`src/rtl/imm_gen_stage.sv`:
```
// Registered RV32I/RV64I immediate generator with a 2-entry skid buffer.
// Instructions are decoded on the push path. Each buffer entry holds the decoded
// immediate, the format code, the illegal flag and the sideband tag.
module imm_gen_stage #(
    parameter int unsigned DATA_WIDTH  = 32,
    parameter int unsigned TAG_WIDTH   = 5,
    parameter bit          SUPPORT_CSR = 1'b1
) (
    input  logic                  clk,
    input  logic                  rst,
    input  logic                  flush,
    input  logic                  in_valid,
    output logic                  in_ready,
    input  logic [31:0]           in_instr,
    input  logic [TAG_WIDTH-1:0]  in_tag,
    output logic                  out_valid,
    input  logic                  out_ready,
    output logic [DATA_WIDTH-1:0] out_imm,
    output logic [2:0]            out_fmt,
    output logic                  out_illegal,
    output logic [TAG_WIDTH-1:0]  out_tag,
    output logic [15:0]           illegal_cnt
);

    localparam logic [2:0] FMT_R   = 3'd0;
    localparam logic [2:0] FMT_I   = 3'd1;
    localparam logic [2:0] FMT_S   = 3'd2;
    localparam logic [2:0] FMT_B   = 3'd3;
    localparam logic [2:0] FMT_U   = 3'd4;
    localparam logic [2:0] FMT_J   = 3'd5;
    localparam logic [2:0] FMT_Z   = 3'd6;
    localparam logic [2:0] FMT_ILL = 3'd7;

    typedef struct packed {
        logic [DATA_WIDTH-1:0] imm;
        logic [2:0]            fmt;
        logic                  illegal;
        logic [TAG_WIDTH-1:0]  tag;
    } entry_t;

    typedef enum logic [1:0] {EMPTY, ONE, TWO} state_t;

    state_t state, state_next;
    entry_t main_q, skid_q, incoming;
    logic   push, pop;

    // Decode one instruction word into immediate / format / illegal (tag left zero).
    function automatic entry_t decode(input logic [31:0] ins);
        entry_t e;
        e = '0;
        case (ins[6:0])
            7'b0010011, 7'b0000011, 7'b1100111: begin
                e.fmt = FMT_I;
                if (ins[6:0] == 7'b0010011 && ins[13:12] == 2'b01) begin
                    // shamt: 5 bits on RV32, 6 bits on RV64
                    e.imm = DATA_WIDTH'(ins[24:20]);
                    if (DATA_WIDTH == 64) e.imm[5] = ins[25];
                end else begin
                    e.imm = DATA_WIDTH'($signed(ins[31:20]));
                end
            end
            7'b0100011: begin
                e.fmt = FMT_S;
                e.imm = DATA_WIDTH'($signed({ins[31:25], ins[11:7]}));
            end
            7'b1100011: begin
                e.fmt = FMT_B;
                e.imm = DATA_WIDTH'($signed({ins[31], ins[7], ins[30:25], ins[11:8], 1'b0}));
            end
            7'b0110111, 7'b0010111: begin
                e.fmt = FMT_U;
                e.imm = DATA_WIDTH'($signed({ins[31:12], 12'b0}));
            end
            7'b1101111: begin
                e.fmt = FMT_J;
                e.imm = DATA_WIDTH'($signed({ins[31], ins[19:12], ins[20], ins[30:21], 1'b0}));
            end
            7'b1110011: begin
                if (!ins[14]) begin
                    e.fmt = FMT_R;
                end else if (SUPPORT_CSR) begin
                    e.fmt = FMT_Z;
                    e.imm = DATA_WIDTH'(ins[19:15]);
                end else begin
                    e.fmt     = FMT_ILL;
                    e.illegal = 1'b1;
                end
            end
            7'b0110011: e.fmt = FMT_R;
            default: begin
                e.fmt     = FMT_ILL;
                e.illegal = 1'b1;
            end
        endcase
        return e;
    endfunction

    assign in_ready    = (state != TWO);
    assign out_valid   = (state != EMPTY);
    assign push        = in_valid && in_ready;
    assign pop         = out_valid && out_ready;
    assign out_imm     = main_q.imm;
    assign out_fmt     = main_q.fmt;
    assign out_illegal = main_q.illegal;
    assign out_tag     = main_q.tag;

    // Decode the incoming instruction and attach its tag.
    always_comb begin
        incoming     = decode(in_instr);
        incoming.tag = in_tag;
    end

    // Next-state logic for the skid buffer occupancy.
    always_comb begin
        state_next = state;
        case (state)
            EMPTY: if (push) state_next = ONE;
            ONE: begin
                if (push && !pop)      state_next = TWO;
                else if (!push && pop) state_next = EMPTY;
            end
            TWO:   if (pop) state_next = ONE;
            default: state_next = EMPTY;
        endcase
        if (flush) state_next = EMPTY;
    end

    // State register.
    always_ff @(posedge clk) begin
        if (rst) state <= EMPTY;
        else     state <= state_next;
    end

    // Entry registers: main drives the outputs, skid catches the overflow entry.
    always_ff @(posedge clk) begin
        if (rst) begin
            main_q <= '0;
            skid_q <= '0;
        end else if (!flush) begin
            case (state)
                EMPTY: if (push) main_q <= incoming;
                ONE: begin
                    if (push && pop) main_q <= incoming;
                    else if (push)   skid_q <= incoming;
                end
                TWO:   if (pop) main_q <= skid_q;
                default: ;
            endcase
        end
    end

    // Saturating count of illegal entries leaving the stage (flush does not clear it).
    always_ff @(posedge clk) begin
        if (rst) illegal_cnt <= '0;
        else if (pop && main_q.illegal && illegal_cnt != 16'hFFFF) illegal_cnt <= illegal_cnt + 16'd1;
    end

endmodule
```
`config.mk`:
```
export PLATFORM = asap7
export DESIGN_NAME = imm_gen_stage
export DESIGN_NICKNAME = d
export VERILOG_FILES = /design/src/rtl/imm_gen_stage.sv
export SDC_FILE = /design/constraint.sdc
export NUM_CORES = 1
export LEC_CHECK = 0
export BUFFER_PORTS_ARGS = -buffer_cell BUFx2_ASAP7_75t_R
export CORE_MARGIN = 1.5
export CORE_UTILIZATION = 30
export CORNER = BC
export CTS_BUF_LIST = BUFx16f_ASAP7_75t_R
export DETAILED_ROUTE_END_ITERATION = 6
export PLACE_DENSITY = 0.6
export SKIP_LAST_GASP = 1
export SYNTH_ARGS = -nofsm -noshare
export SYNTH_HDL_FRONTEND = slang
export SYNTH_SLANG_ARGS = --single-unit
```
`constraint.sdc`:
```
# times in ps, capacitances in fF
create_clock -name clk -period 297 [get_ports clk]
set_clock_uncertainty 10 [all_clocks]
set_input_delay 14.85 -clock clk [delete_from_list [all_inputs] [get_ports clk]]
set_output_delay 14.85 -clock clk [all_outputs]
set_load 1 [all_outputs]
```
## Word level (Yosys, flattened, before mapping)

Cells that the tools add are included.

- Multiplexer cells: 15
- Reductions and logical operators: 20
- Equal/unequal tests: 19
- $add $sub $neg: 1
- Bitwise logic cells: 2

Operators with widths:

| cell | number |
|---|---|
| one-hot mux 32 bit (6 select lines) | 1 |
| two-way mux 41 bit | 3 |
| one-hot mux 41 bit (3 select lines) | 1 |
| two-way mux 32 bit | 1 |
| == test 7 bit, second input constant | 4 |
| == test 7 x 6 -> 1 bit, second input constant | 3 |
| one-hot mux 3 bit (7 select lines) | 1 |
| adder 16 x 1 -> 16 bit, second input constant | 1 |
| inequality test 16 bit, second input constant | 1 |
| == test 7 x 5 -> 1 bit, second input constant | 2 |
| OR reduction 10 bit | 1 |
| logical AND 1 bit | 8 |
| two-way mux 2 bit | 4 |
| inequality test 2 bit, second input constant | 4 |
| == test 7 x 2 -> 1 bit, second input constant | 1 |
| one-hot mux 2 bit (3 select lines) | 1 |
| two-way mux 5 bit | 1 |
| AND reduction 5 bit | 1 |
| == test 2 x 1 -> 1 bit, second input constant | 2 |
| AND reduction 4 bit | 1 |
| OR reduction 2 bit | 2 |
| two-way mux 3 bit | 1 |
| inequality test 3 bit, second input constant | 1 |
| AND reduction 3 bit | 1 |
| 8 further kinds | 10 |

- Input bits: 42
- Register bits after elaboration: 100
- Logic and storage cells: 67
- Output and inout bits: 59

## Depth between registers and ports, before layout

Gate-level depths: netlist (run 1).

- Depth in word-level cells: 7
- Gate-level depth with buffers: 7
- Depth with buffers taken out: 6

## Worst setup path after synthesis (run 1)

OpenSTA, ideal clock, no wires.

- Kind: register to register
- Start point: register illegal_cnt[1]
- End point: register illegal_cnt[11]
- Path buffers: 1
- Data required time: 271.8 ps
- Cell stages (with the launch flop): 7
- Data arrival time: 204.7 ps
- Clock period less this slack: 229.9 ps
- Slack: 67.1 ps
- Setup time: 15.2 ps
- Cell sequence: DFFHQNx1 > OR5x1 > OR5x1 > BUFx3 > OR4x1 > OAI21x1 > AND3x2

- Longest elaborated chain between the ends: 2
- Elaborated cells between the ends (all ways): 3
- Classes of those cells: add/sub: 1; eq/ne: 1; reduce/logical: 1

Ends and longest elaborated chain:

| what | RTL line | source |
|---|---|---|
| from (decl) | 22 | `output logic [15:0] illegal_cnt` |
| from (signal assigned) | 155 | `else if (pop && main_q.illegal && illegal_cnt != 16'hFFFF) illegal_cnt <= illegal_cnt + 16'd1;` |
| branches (longest 2 deep; another with adder 16 x 1 -> 16 bit) | - |  |

Several ways; the timed one is not identified.
A chain may end at the register's enable or synchronous reset.

## Final worst setup path (run 1)

- Start point: register state[1]
- End point: register main_q, in the netlist out_imm[8]

- Longest elaborated chain between the ends: 5
- Elaborated cells between the ends (all ways): 14
- Classes of those cells: eq/ne: 6; mux: 1; reduce/logical: 7

Ends and longest elaborated chain:

| what | RTL line | source |
|---|---|---|
| from (decl) | 43 | `state_t state, state_next;` |
| from (signal assigned) | 131 | `else state <= state_next;` |
| inequality test 2 bit / nonzero test 2 bit (equally long branches) | 98, 99 |  |
| logical AND 1 bit, on equally long branches | 100, 101 |  |
| logical AND 1 bit | 143 | `if (push && pop) main_q <= incoming;` |
| inequality test 2 bit (no line) | - |  |
| AND reduction 5 bit (no line) | - |  |
| to (signal assigned) | 141 | `EMPTY: if (push) main_q <= incoming;` |
| to (signal assigned) | 143 |  |
| to (signal assigned) | 146 | `TWO: if (pop) main_q <= skid_q;` |
| to (decl) | 44 | `entry_t main_q, skid_q, incoming;` |

Parallel ways exist; a longest one is shown, timed or not.

==> results by group, run 1 <==
Critical path
  – CP startpoint: state[1]
  – Critical Path RT: 318 ps
  – Crit path arrival time: 256 ps
  – Worst R2R End: out_imm[8]
  – Nature of the critical path startpoint: flip-flop
  – WS Path Type: flip-flop to flip-flop
  – Worst Path Max Fanout: 27
  – Critical-path top delay cell: DFFHQNx1
  – Reg-to-reg startpoint: state[1]
  – CP endpoint kind: flip-flop
  – Crit-path max cell delay: 45 ps
  – Largest delay share family, worst path: compound AO/OA/AOI/OAI gates
  – Critical path buffers and inverters: 1
  – CP Cell Sequence: AND2x2 -> AO21x1 -> AO22x1 -> BUFx6f -> NAND2x1 -> AOI221x1
  – Worst reg2reg path depth: 6
  – FF-to-FF setup slack: 61 ps

Routing
  – Drt via density: 7.26
  – Total number of vias: 6,237
  – Max Used Layer: M5
  – Antenna viol nets, final: 0
  – M4 wire length: 177 µm
  – Iter 0 DRT Violations: 172
  – Detailed Routing Iterations Pass 1: 4
  – M3 wire len: 865 µm
  – Remaining routing DRC violations: 0
  – WL per Instance: 2.27 µm
  – Final WL: 1.95 mm
  – Wl on M2: 842 µm

Clock tree
  – Total CTS buffers: 9
  – Clk buf depth: 2
  – Sink Count: 100
  – Worst-path clk slew: 10 ps
  – Skew-Pair Late Insertion Delay: 40 ps
  – Number of gates resized after cts: 0
  – Setup bufs post-CTS: 0
  – CTS tree: done
  – CTS HTree Levels: 3
  – Root Driver: BUFx16f

STA
  – Worst Tran Pin Value: 117 ps
  – # setup viols final: 0
  – TNS Setup: 0 ps
  – RSZ-0062 raised after global routing: no
  – Relative slew slack: 63.4%
  – Final Worst Setup Slack: 61.2 ps
  – Final hold violation count: 0
  – Period minus WS final: 236 ps
  – Slew Limit Fails: 0
  – Max Fclk: 4240 MHz
  – Fin crit share: 79.4%

Place
  – Number of I/O port buffers: 100
  – HPWL after DPL: 1.33 mm
  – Gp weighted congestion: 0.544
  – Placed instance area: 86.1 µm²
  – Pre-CTS WS: 59.3 ps

Floorplan
  – Rows: 59
  – Core area: 257 µm²
  – Die ar.: 368 µm²
  – IO Pins: 101
  – Die Ht: 19.2 µm
  – Initial Utilization: 30.6%
  – Die width: 19.2 µm

Layout
  – Most frequent cells in the layout: BUFx2, INVx1, DFFHQNx1, OA211x2, AO21x1
  – Design Area, Final: 91.9 µm²
  – Layout Nets: 780
  – Area growth, synth to finish: 16.9%
  – Share of cells above drive strength 1: 37.8%
  – Antenna Cells: 0
  – Most common library cell in the layout ignoring fill and taps: BUFx2
  – Final core occ: 35.7%
  – Filler cells: 1,297

Synth
  – Asr flop ratio synth: 0%
  – Syn_area_per_cell: 0.122 µm²
  – Syn Nets: 685
  – FF+latch count, synth: 100
  – Synth Instances: 643
  – Mapped Area: 78.6 µm²
  – Main synth FF type: DFFHQNx1
  – Yosys warnings: 1
  – Count of cell types in the netlist: 33
  – Sequential-to-total area share from yosys stat: 37.1%

Status
  – Status: complete, no violations

Min path
  – Worst Hold End: out_imm[4]
  – Min-Delay Path Depth: 3
  – HP Start: in_instr[24]
  – Worst hold path type: input pin to flip-flop

Power
  – Pwr Density: 13,800 nW/µm²
  – Peak VDD IR: 5.16 mV
  – Tot Pwr: 0.00127 W
  – Leak pwr: 59.0 nW

GRT
  – Vias in the first global route: 5,671
  – Largest net degree at the start of global routing: 83
  – First-pass GRT wire length: 3.00 mm
  – Total GRT Usage: 6.33%
  – GR Overflow Total: 0

Run
  – MaxCap Viol Count: 0
==> routing by layer <==
metal / up-vias / track usage (%)
M1: 2475 / -
M2: 3347 / 15.6
M3: 348 / 11.7
M4: 67 / 2.00
M5: 0 / 1.82
M6: 0 / 0
M7: - / 0
==> cells in the mapped netlist, types with 2 or more instances <==
master | number | area share (%)
DFFHQNx1 | 100 | 37
OR2x2 | 8 | 0.89
AOI211x1 | 4 | 0.89
AO32x1 | 11 | 1.6
BUFx3 | 2 | 0.22
OR3x1 | 40 | 4.5
AO21x1 | 47 | 5.2
NOR2x1 | 17 | 1.9
XNOR2x2 | 7 | 1.4
OA211x2 | 53 | 7.9
AOI221x1 | 8 | 2.1
OR4x1 | 34 | 4.4
INVx1 | 100 | 5.6
AND3x2 | 2 | 0.26
AO22x1 | 2 | 0.33
NAND2x1 | 25 | 2.8
OAI21x1 | 4 | 0.59
OA31x2 | 3 | 0.83
OAI22x1 | 4 | 0.74
AND4x2 | 8 | 1.2
AND2x2 | 34 | 3.8
AOI21x1 | 4 | 0.59
AND3x1 | 11 | 1.2
BUFx2 | 49 | 4.5
AND4x1 | 24 | 3.1
BUFx6f | 4 | 0.74
OR5x1 | 22 | 3.3
OA21x2 | 11 | 1.4
==> repair_timing <==
item	in CTS	in global routing
setup endpoints to repair	0	0
hold endpoints to repair	20	0
hold buffers	28	0
==> state kept, by name (all words and copies together) (netlist names) <==
name,cells
illegal_cnt,16
out_fmt,3
out_illegal,1
out_imm,32
out_tag,5
skid_q,41
state,2
==> through the flow <==
step,cells,hold WS (ps)
after global routing,859,3.11
after global placement,817,28.7
final,859,1.71
after floorplan,643,6.33
after detailed placement,817,28.7
after CTS,859,0.0574
==> where the power goes <==
part | total [W] | leakage, nW | internal (W) | switching (W)
sequential | 0.000545 | 16.4 | 0.000537 | 0.00000888
clock | 0.000551 | 3.73 | 0.000340 | 0.000211
combinational | 0.000174 | 38.9 | 0.0000843 | 0.0000893
total | 0.00127 | 59.0 | 0.000961 | 0.000309
==> worst max path at each step <==
stage,depth (start not counted),to
after floorplan,6,illegal_cnt[11]
after global placement,5,illegal_cnt[11]
after detailed placement,5,illegal_cnt[11]
after CTS,5,illegal_cnt[11]
after global routing,6,out_imm[10]
final,6,out_imm[8]
==> worst min-delay path: cells and delay by family <==
kind	cells	cell delay, ps
AOI/OAI and AO/OA	2	33
buffers and inverters	1	13
==> cells by family after synthesis <==
group	Yosys count	synth area share (%)
buffers and inverters	156	11.2
AND/OR/NAND/NOR	226	27.5
XOR/XNOR	8	1.65
AO/OA/AOI/OAI	153	22.6
flip-flops	100	37.1
==> area by class of cell <==
cell class	count	area, µm²	share of cell area, %
clock inverters	3	0.219	0.238
repair buffers	140	10.6	11.5
clock buffers	11	3.53	3.84
inverters	100	4.37	4.76
multi-input cells	387	40.6	44.2
flip-flops and latches	100	29.2	31.7
well taps	118	3.44	3.74
(Power assumes the default switching activity.)
==> inputs of run 2 (changes only) <==
==> constraint.sdc (replaced) <==
# times in ps, capacitances in fF
create_clock -name clk -period 235 [get_ports clk]
set_clock_uncertainty 10 [all_clocks]
set_input_delay 11.75 -clock clk [delete_from_list [all_inputs] [get_ports clk]]
set_output_delay 11.75 -clock clk [all_outputs]
set_load 1 [all_outputs]
==> run 2 against run 1 <==
Wire length rose by 0.92%. Register-to-register slack got worse by 45 ps. Sequential share of layout area fell by 0.58 points. Clock power rose by 20%. Non-clock buffer count rose by 20. Sequential cell count did not move. Design area rose by 1.9%. Largest power group is now sequential cells. Critical path type unchanged. Hold slack improved by 0.82 ps. Sequential power rose by 26%.
==> results by group, run 2 (same netlist as run 1, synthesis figures left out) <==
Status
  – Status: complete, no violations

Routing
  – M3 wire len: 878 µm
  – Wl on M2: 845 µm
  – Final WL: 1.97 mm
  – Remaining routing DRC violations: 0
  – Drt via density: 7.32
  – WL per Instance: 2.23 µm
  – Total number of vias: 6,445
  – Detailed Routing Iterations Pass 1: 4
  – M4 wire length: 174 µm
  – Antenna viol nets, final: 0
  – Iter 0 DRT Violations: 226

STA
  – Period minus WS final: 219 ps
  – Slew Limit Fails: 0
  – Worst Tran Pin Value: 98.8 ps
  – Max Fclk: 4560 MHz
  – RSZ-0062 raised after global routing: no
  – Relative slew slack: 69.1%
  – Final Worst Setup Slack: 15.9 ps
  – Final hold violation count: 0
  – Fin crit share: 93.2%
  – # setup viols final: 0
  – TNS Setup: 0 ps

Floorplan
  – Initial Utilization: 30.6%
  – Die ar.: 368 µm²
  – Core area: 257 µm²
  – Die width: 19.2 µm
  – Rows: 59
  – Die Ht: 19.2 µm
  – IO Pins: 101

Place
  – Gp weighted congestion: 0.544
  – HPWL after DPL: 1.37 mm
  – Placed instance area: 87.5 µm²
  – Pre-CTS WS: 10.2 ps
  – Number of I/O port buffers: 100
  – Placed Instances: 830

GRT
  – GR Overflow Total: 0
  – M4 usage in global routing: 1.46%
  – Largest net degree at the start of global routing: 52
  – M2 layer usage reported by global route: 16.0%
  – Most used routing layer: M2
  – Total GRT Usage: 6.32%
  – First-pass GRT wire length: 3.00 mm
  – Vias in the first global route: 5,678
  – M3 usage: 11.4%

Clock tree
  – CTS HTree Levels: 3
  – Sink Count: 100
  – Clk buf depth: 2
  – Setup bufs post-CTS: 0
  – Total CTS buffers: 9
  – Root Driver: BUFx16f
  – Skew-Pair Late Insertion Delay: 39 ps
  – CTS tree: done
  – Worst-path clk slew: 10 ps

Critical path
  – CP endpoint: illegal_cnt[11]
  – Reg-to-reg startpoint: illegal_cnt[3]
  – CP startpoint: illegal_cnt[3]
  – Critical Path RT: 256 ps
  – FF-to-FF setup slack: 16 ps
  – WS Path Type: flip-flop to flip-flop
  – Nature of the critical path startpoint: flip-flop
  – Worst R2R End: illegal_cnt[11]
  – Crit path arrival time: 241 ps
  – Worst reg2reg path depth: 5
  – CP endpoint kind: flip-flop
  – Worst Path Max Fanout: 7

Run
  – MaxCap Viol Count: 0

Layout
  – Post-route insts no fill: 881
  – Most frequent cells in the layout: BUFx2, INVx1, DFFHQNx1, OA211x2, AO21x1
  – Layout Nets: 800
  – Share of cells above drive strength 1: 39.4%
  – Design Area, Final: 93.6 µm²
  – Most flop-heavy register: skid_q
  – Antenna Cells: 0
  – Area growth, synth to finish: 19.1%
  – Largest register FFs: 41
  – Most common library cell in the layout ignoring fill and taps: BUFx2
  – Filler cells: 1,341

Power
  – Peak VDD IR: 6.87 mV
  – Leak pwr: 61.1 nW
  – Pwr Density: 16,800 nW/µm²

Min path
  – Worst hold path type: input pin to flip-flop
run 2: per-layer routing:
| metal | up-vias | part of all wire (%) |
|---|---|---|
| M2 | 3470 | 43 |
| M6 | 0 | 0 |
| M7 | - | 0 |
| M1 | 2517 | - |
| M5 | 0 | 3.6 |
| M3 | 396 | 45 |
| M4 | 62 | 8.8 |
run 2: worst min path at each step:
stage	endpoint	start	slack, ps	cells past startpoint
2_1_floorplan	skid_q[40]	in_instr[31]	3	2
3_3_place_gp	skid_q[1]	in_tag[1]	26	2
3_5_place_dp	skid_q[1]	in_tag[1]	26	2
4_1_cts	out_imm[5]	in_instr[25]	0.1	4
5_1_grt	out_imm[5]	in_instr[25]	2	4
6_report	out_imm[5]	in_instr[25]	3	4
run 2: timing repair:
item                       4_1_cts  5_1_grt
setup endpoints to repair        0        0
hold buffers                    35        0
resized for setup                0        0
hold endpoints to repair        24        0
run 2: where the power goes:
group	switching [W]	total [W]	internal (W)
Combinational	0.000114	0.000224	0.000110
Sequential	0.0000102	0.000689	0.000679
Clock	0.000267	0.000662	0.000395
Total	0.000391	0.00157	0.00118
run 2: area by class of cell:
class                   count  area, µm²  share of cell area, %
multi-input cells         387       40.6                   43.4
flip-flops and latches    100       29.2                   31.1
repair buffers            160       12.4                   13.3
inverters                 100       4.37                   4.67
well taps                 118       3.44                   3.67
clock buffers              10       3.21                   3.43
clock inverters             6      0.379                  0.405
run 2: worst max-delay path, cell delays in order (launching register included):
cell and delay, ps:
DFFHQNx1 37, OR5x1 42, OR5x1 51, OR4x1 40, OAI21x1 12, AND3x2 21
run 2: stage by stage:
step	power [W]	hold WS [ps]	util (%)
floorplan	0.000860	3.23	-
global placement	0.000921	25.6	34.0
detailed placement	0.000921	25.7	34.0
CTS	0.00158	0.109	36.4
global route	0.00161	2.38	36.4
finish	0.00157	2.53	36.4
==> inputs of run 3 (changes only) <==
--- a/config.mk
+++ b/config.mk
@@ -5,13 +5,12 @@
 export SDC_FILE = /design/constraint.sdc
 export NUM_CORES = 1
 export LEC_CHECK = 0
-export BUFFER_PORTS_ARGS = -buffer_cell BUFx2_ASAP7_75t_R
-export CORE_MARGIN = 1.5
+export CORE_MARGIN = 1
 export CORE_UTILIZATION = 30
 export CORNER = BC
 export CTS_BUF_LIST = BUFx16f_ASAP7_75t_R
 export DETAILED_ROUTE_END_ITERATION = 6
-export PLACE_DENSITY = 0.6
+export DONT_BUFFER_PORTS = 1
 export SKIP_LAST_GASP = 1
 export SYNTH_ARGS = -nofsm -noshare
 export SYNTH_HDL_FRONTEND = slang
==> run 3 against run 2 <==
Design area is 4.7% lower. Total power is 2.3% lower. Clock power is 0.8% lower. Hold slack worse by 0.92 ps. Die area is 10% lower. Highest routed layer unchanged.
==> results by group, run 3 (same netlist as run 1, synthesis figures left out) <==
Status
  – Status: complete, no violations

Critical path
  – Crit path arrival time: 250 ps
  – Critical Path RT: 259 ps
  – Worst Path Max Fanout: 31
  – Worst reg2reg path depth: 9
  – WS Path Type: flip-flop to flip-flop
  – CP endpoint kind: flip-flop
  – Nature of the critical path startpoint: flip-flop

Min path
  – Min-Delay Path Depth: 3
  – Worst hold path type: input pin to flip-flop

STA
  – Relative slew slack: 50.1%
  – Slew Limit Fails: 0
  – Fin crit share: 96.5%
  – Worst Tran Pin Value: 160 ps
  – Max Fclk: 4410 MHz
  – RSZ-0062 raised after global routing: no
  – TNS Setup: 0 ps
  – Period minus WS final: 227 ps
  – Fin Hold WS: 1.61 ps
  – Final Worst Setup Slack: 8.26 ps
  – # setup viols final: 0
  – Final hold violation count: 0

Power
  – Cell Int Power: 0.00116 W
  – Peak VDD IR: 7.22 mV
  – Pwr Density: 17,200 nW/µm²
  – Share of power burned in combinational logic: 12.5%
  – Leak pwr: 58.6 nW
  – Sw power: 0.000375 W
  – Clock share of power: 42.7%
  – Net switching fraction of the power: 24.4%
  – Sequential share of power: 44.7%

GRT
  – Vias in the first global route: 5,507
  – First-pass GRT wire length: 2.97 mm
  – Largest net degree at the start of global routing: 60
  – GR Overflow Total: 0
  – Total GRT Usage: 7.17%

Floorplan
  – Rows: 59
  – Die Ht: 18.2 µm
  – Die ar.: 331 µm²
  – Die width: 18.2 µm
  – Initial Utilization: 30.6%
  – IO Pins: 101
  – Core area: 257 µm²

Clock tree
  – CTS tree: done
  – Sink Count: 100
  – CTS HTree Levels: 3
  – Clk buf depth: 2
  – Root Driver: BUFx16f
  – Skew-Pair Late Insertion Delay: 39 ps
  – Worst-path clk slew: 11 ps
  – Total CTS buffers: 9

Place
  – HPWL after DPL: 1.31 mm
  – Gp weighted congestion: 0.541
  – Number of I/O port buffers: 0
  – Pre-CTS WS: 10.5 ps

Routing
  – Total number of vias: 6,037
  – M4 wire length: 234 µm
  – Wl on M2: 778 µm
  – WL per Instance: 2.38 µm
  – Antenna viol nets, final: 0
  – M3 wire len: 845 µm
  – Remaining routing DRC violations: 0
  – Detailed Routing Iterations Pass 1: 4
  – Iter 0 DRT Violations: 215
  – Drt via density: 7.35
  – Final WL: 1.96 mm

Layout
  – Layout Nets: 740
  – Largest register FFs: 41
  – Share of cells above drive strength 1: 34.3%
  – Antenna Cells: 0
  – Filler cells: 1,251
  – Final core occ: 34.7%
  – Most frequent cells in the layout: INVx1, DFFHQNx1, BUFx2, OA211x2, AO21x1
  – Most flop-heavy register: skid_q
  – Most common library cell in the layout ignoring fill and taps: INVx1
  – Area growth, synth to finish: 13.5%

Run
  – MaxCap Viol Count: 0
run 3: changes by cell type in the layout (fill, tap and decap cells not counted), sizes merged:
cell / change
BUF: -60
run 3: what timing repair did:
action | in CTS | in global routing
setup buffers | 0 | 1
setup endpoints to repair | 0 | 6
hold buffers | 76 | 0
gates resized for setup | 0 | 1
hold endpoints to repair | 73 | 0
run 3: worst paths after layout:
kind | start | endpoint | slack (ps)
setup / recovery | state[1] | skid_q[7] | 8
hold / removal | in_instr[25] | skid_q[14] | 2
setup reg to reg | state[1] | skid_q[7] | 8
hold reg to reg | illegal_cnt[15] | illegal_cnt[15] | 30
run 3: power groups by stage:
stage / Combinational [W] / Clock, W / Sequential, W
finish: 0.000193 / 0.000657 / 0.000689
global route: 0.000204 / 0.000683 / 0.000689
CTS: 0.000194 / 0.000664 / 0.000689
detailed placement: 0.000158 / 0 / 0.000706
global placement: 0.000158 / 0 / 0.000706
floorplan: 0.000155 / 0 / 0.000705
run 3: metal layers:
metal / track usage, % / share of wire [%]
M2: 16.8 / 40
M7: 0 / 0
M5: 2.76 / 5.0
M4: 3.20 / 12
M6: 0 / 0
M3: 12.7 / 43
run 3: cell type report:
class | count | area [µm²] | share of cell area (%)
clock buffers | 10 | 3.21 | 3.59
clock inverters | 6 | 0.365 | 0.408
inverters | 100 | 4.37 | 4.90
multi-input cells | 387 | 40.7 | 45.6
flip-flops and latches | 100 | 29.2 | 32.7
well taps | 118 | 3.44 | 3.86
repair buffers | 100 | 7.99 | 8.95
run 3: stage by stage:
stage	area (µm²)	power, W	std cells
finish	89.2	0.00154	821
global route	89.2	0.00158	821
global placement	80.0	0.000865	728
CTS	89.1	0.00155	820
detailed placement	80.0	0.000865	728
floorplan	78.6	0.000860	643
run 3: critical path: stages, from the launching register on:
cell and delay [ps]:
DFFHQNx1 45, BUFx3 17, NAND2x1 7, OR4x1 34
INVx1 12, BUFx6f 22, AND4x1 27, BUFx2 14
AOI211x1 7, BUFx2 18
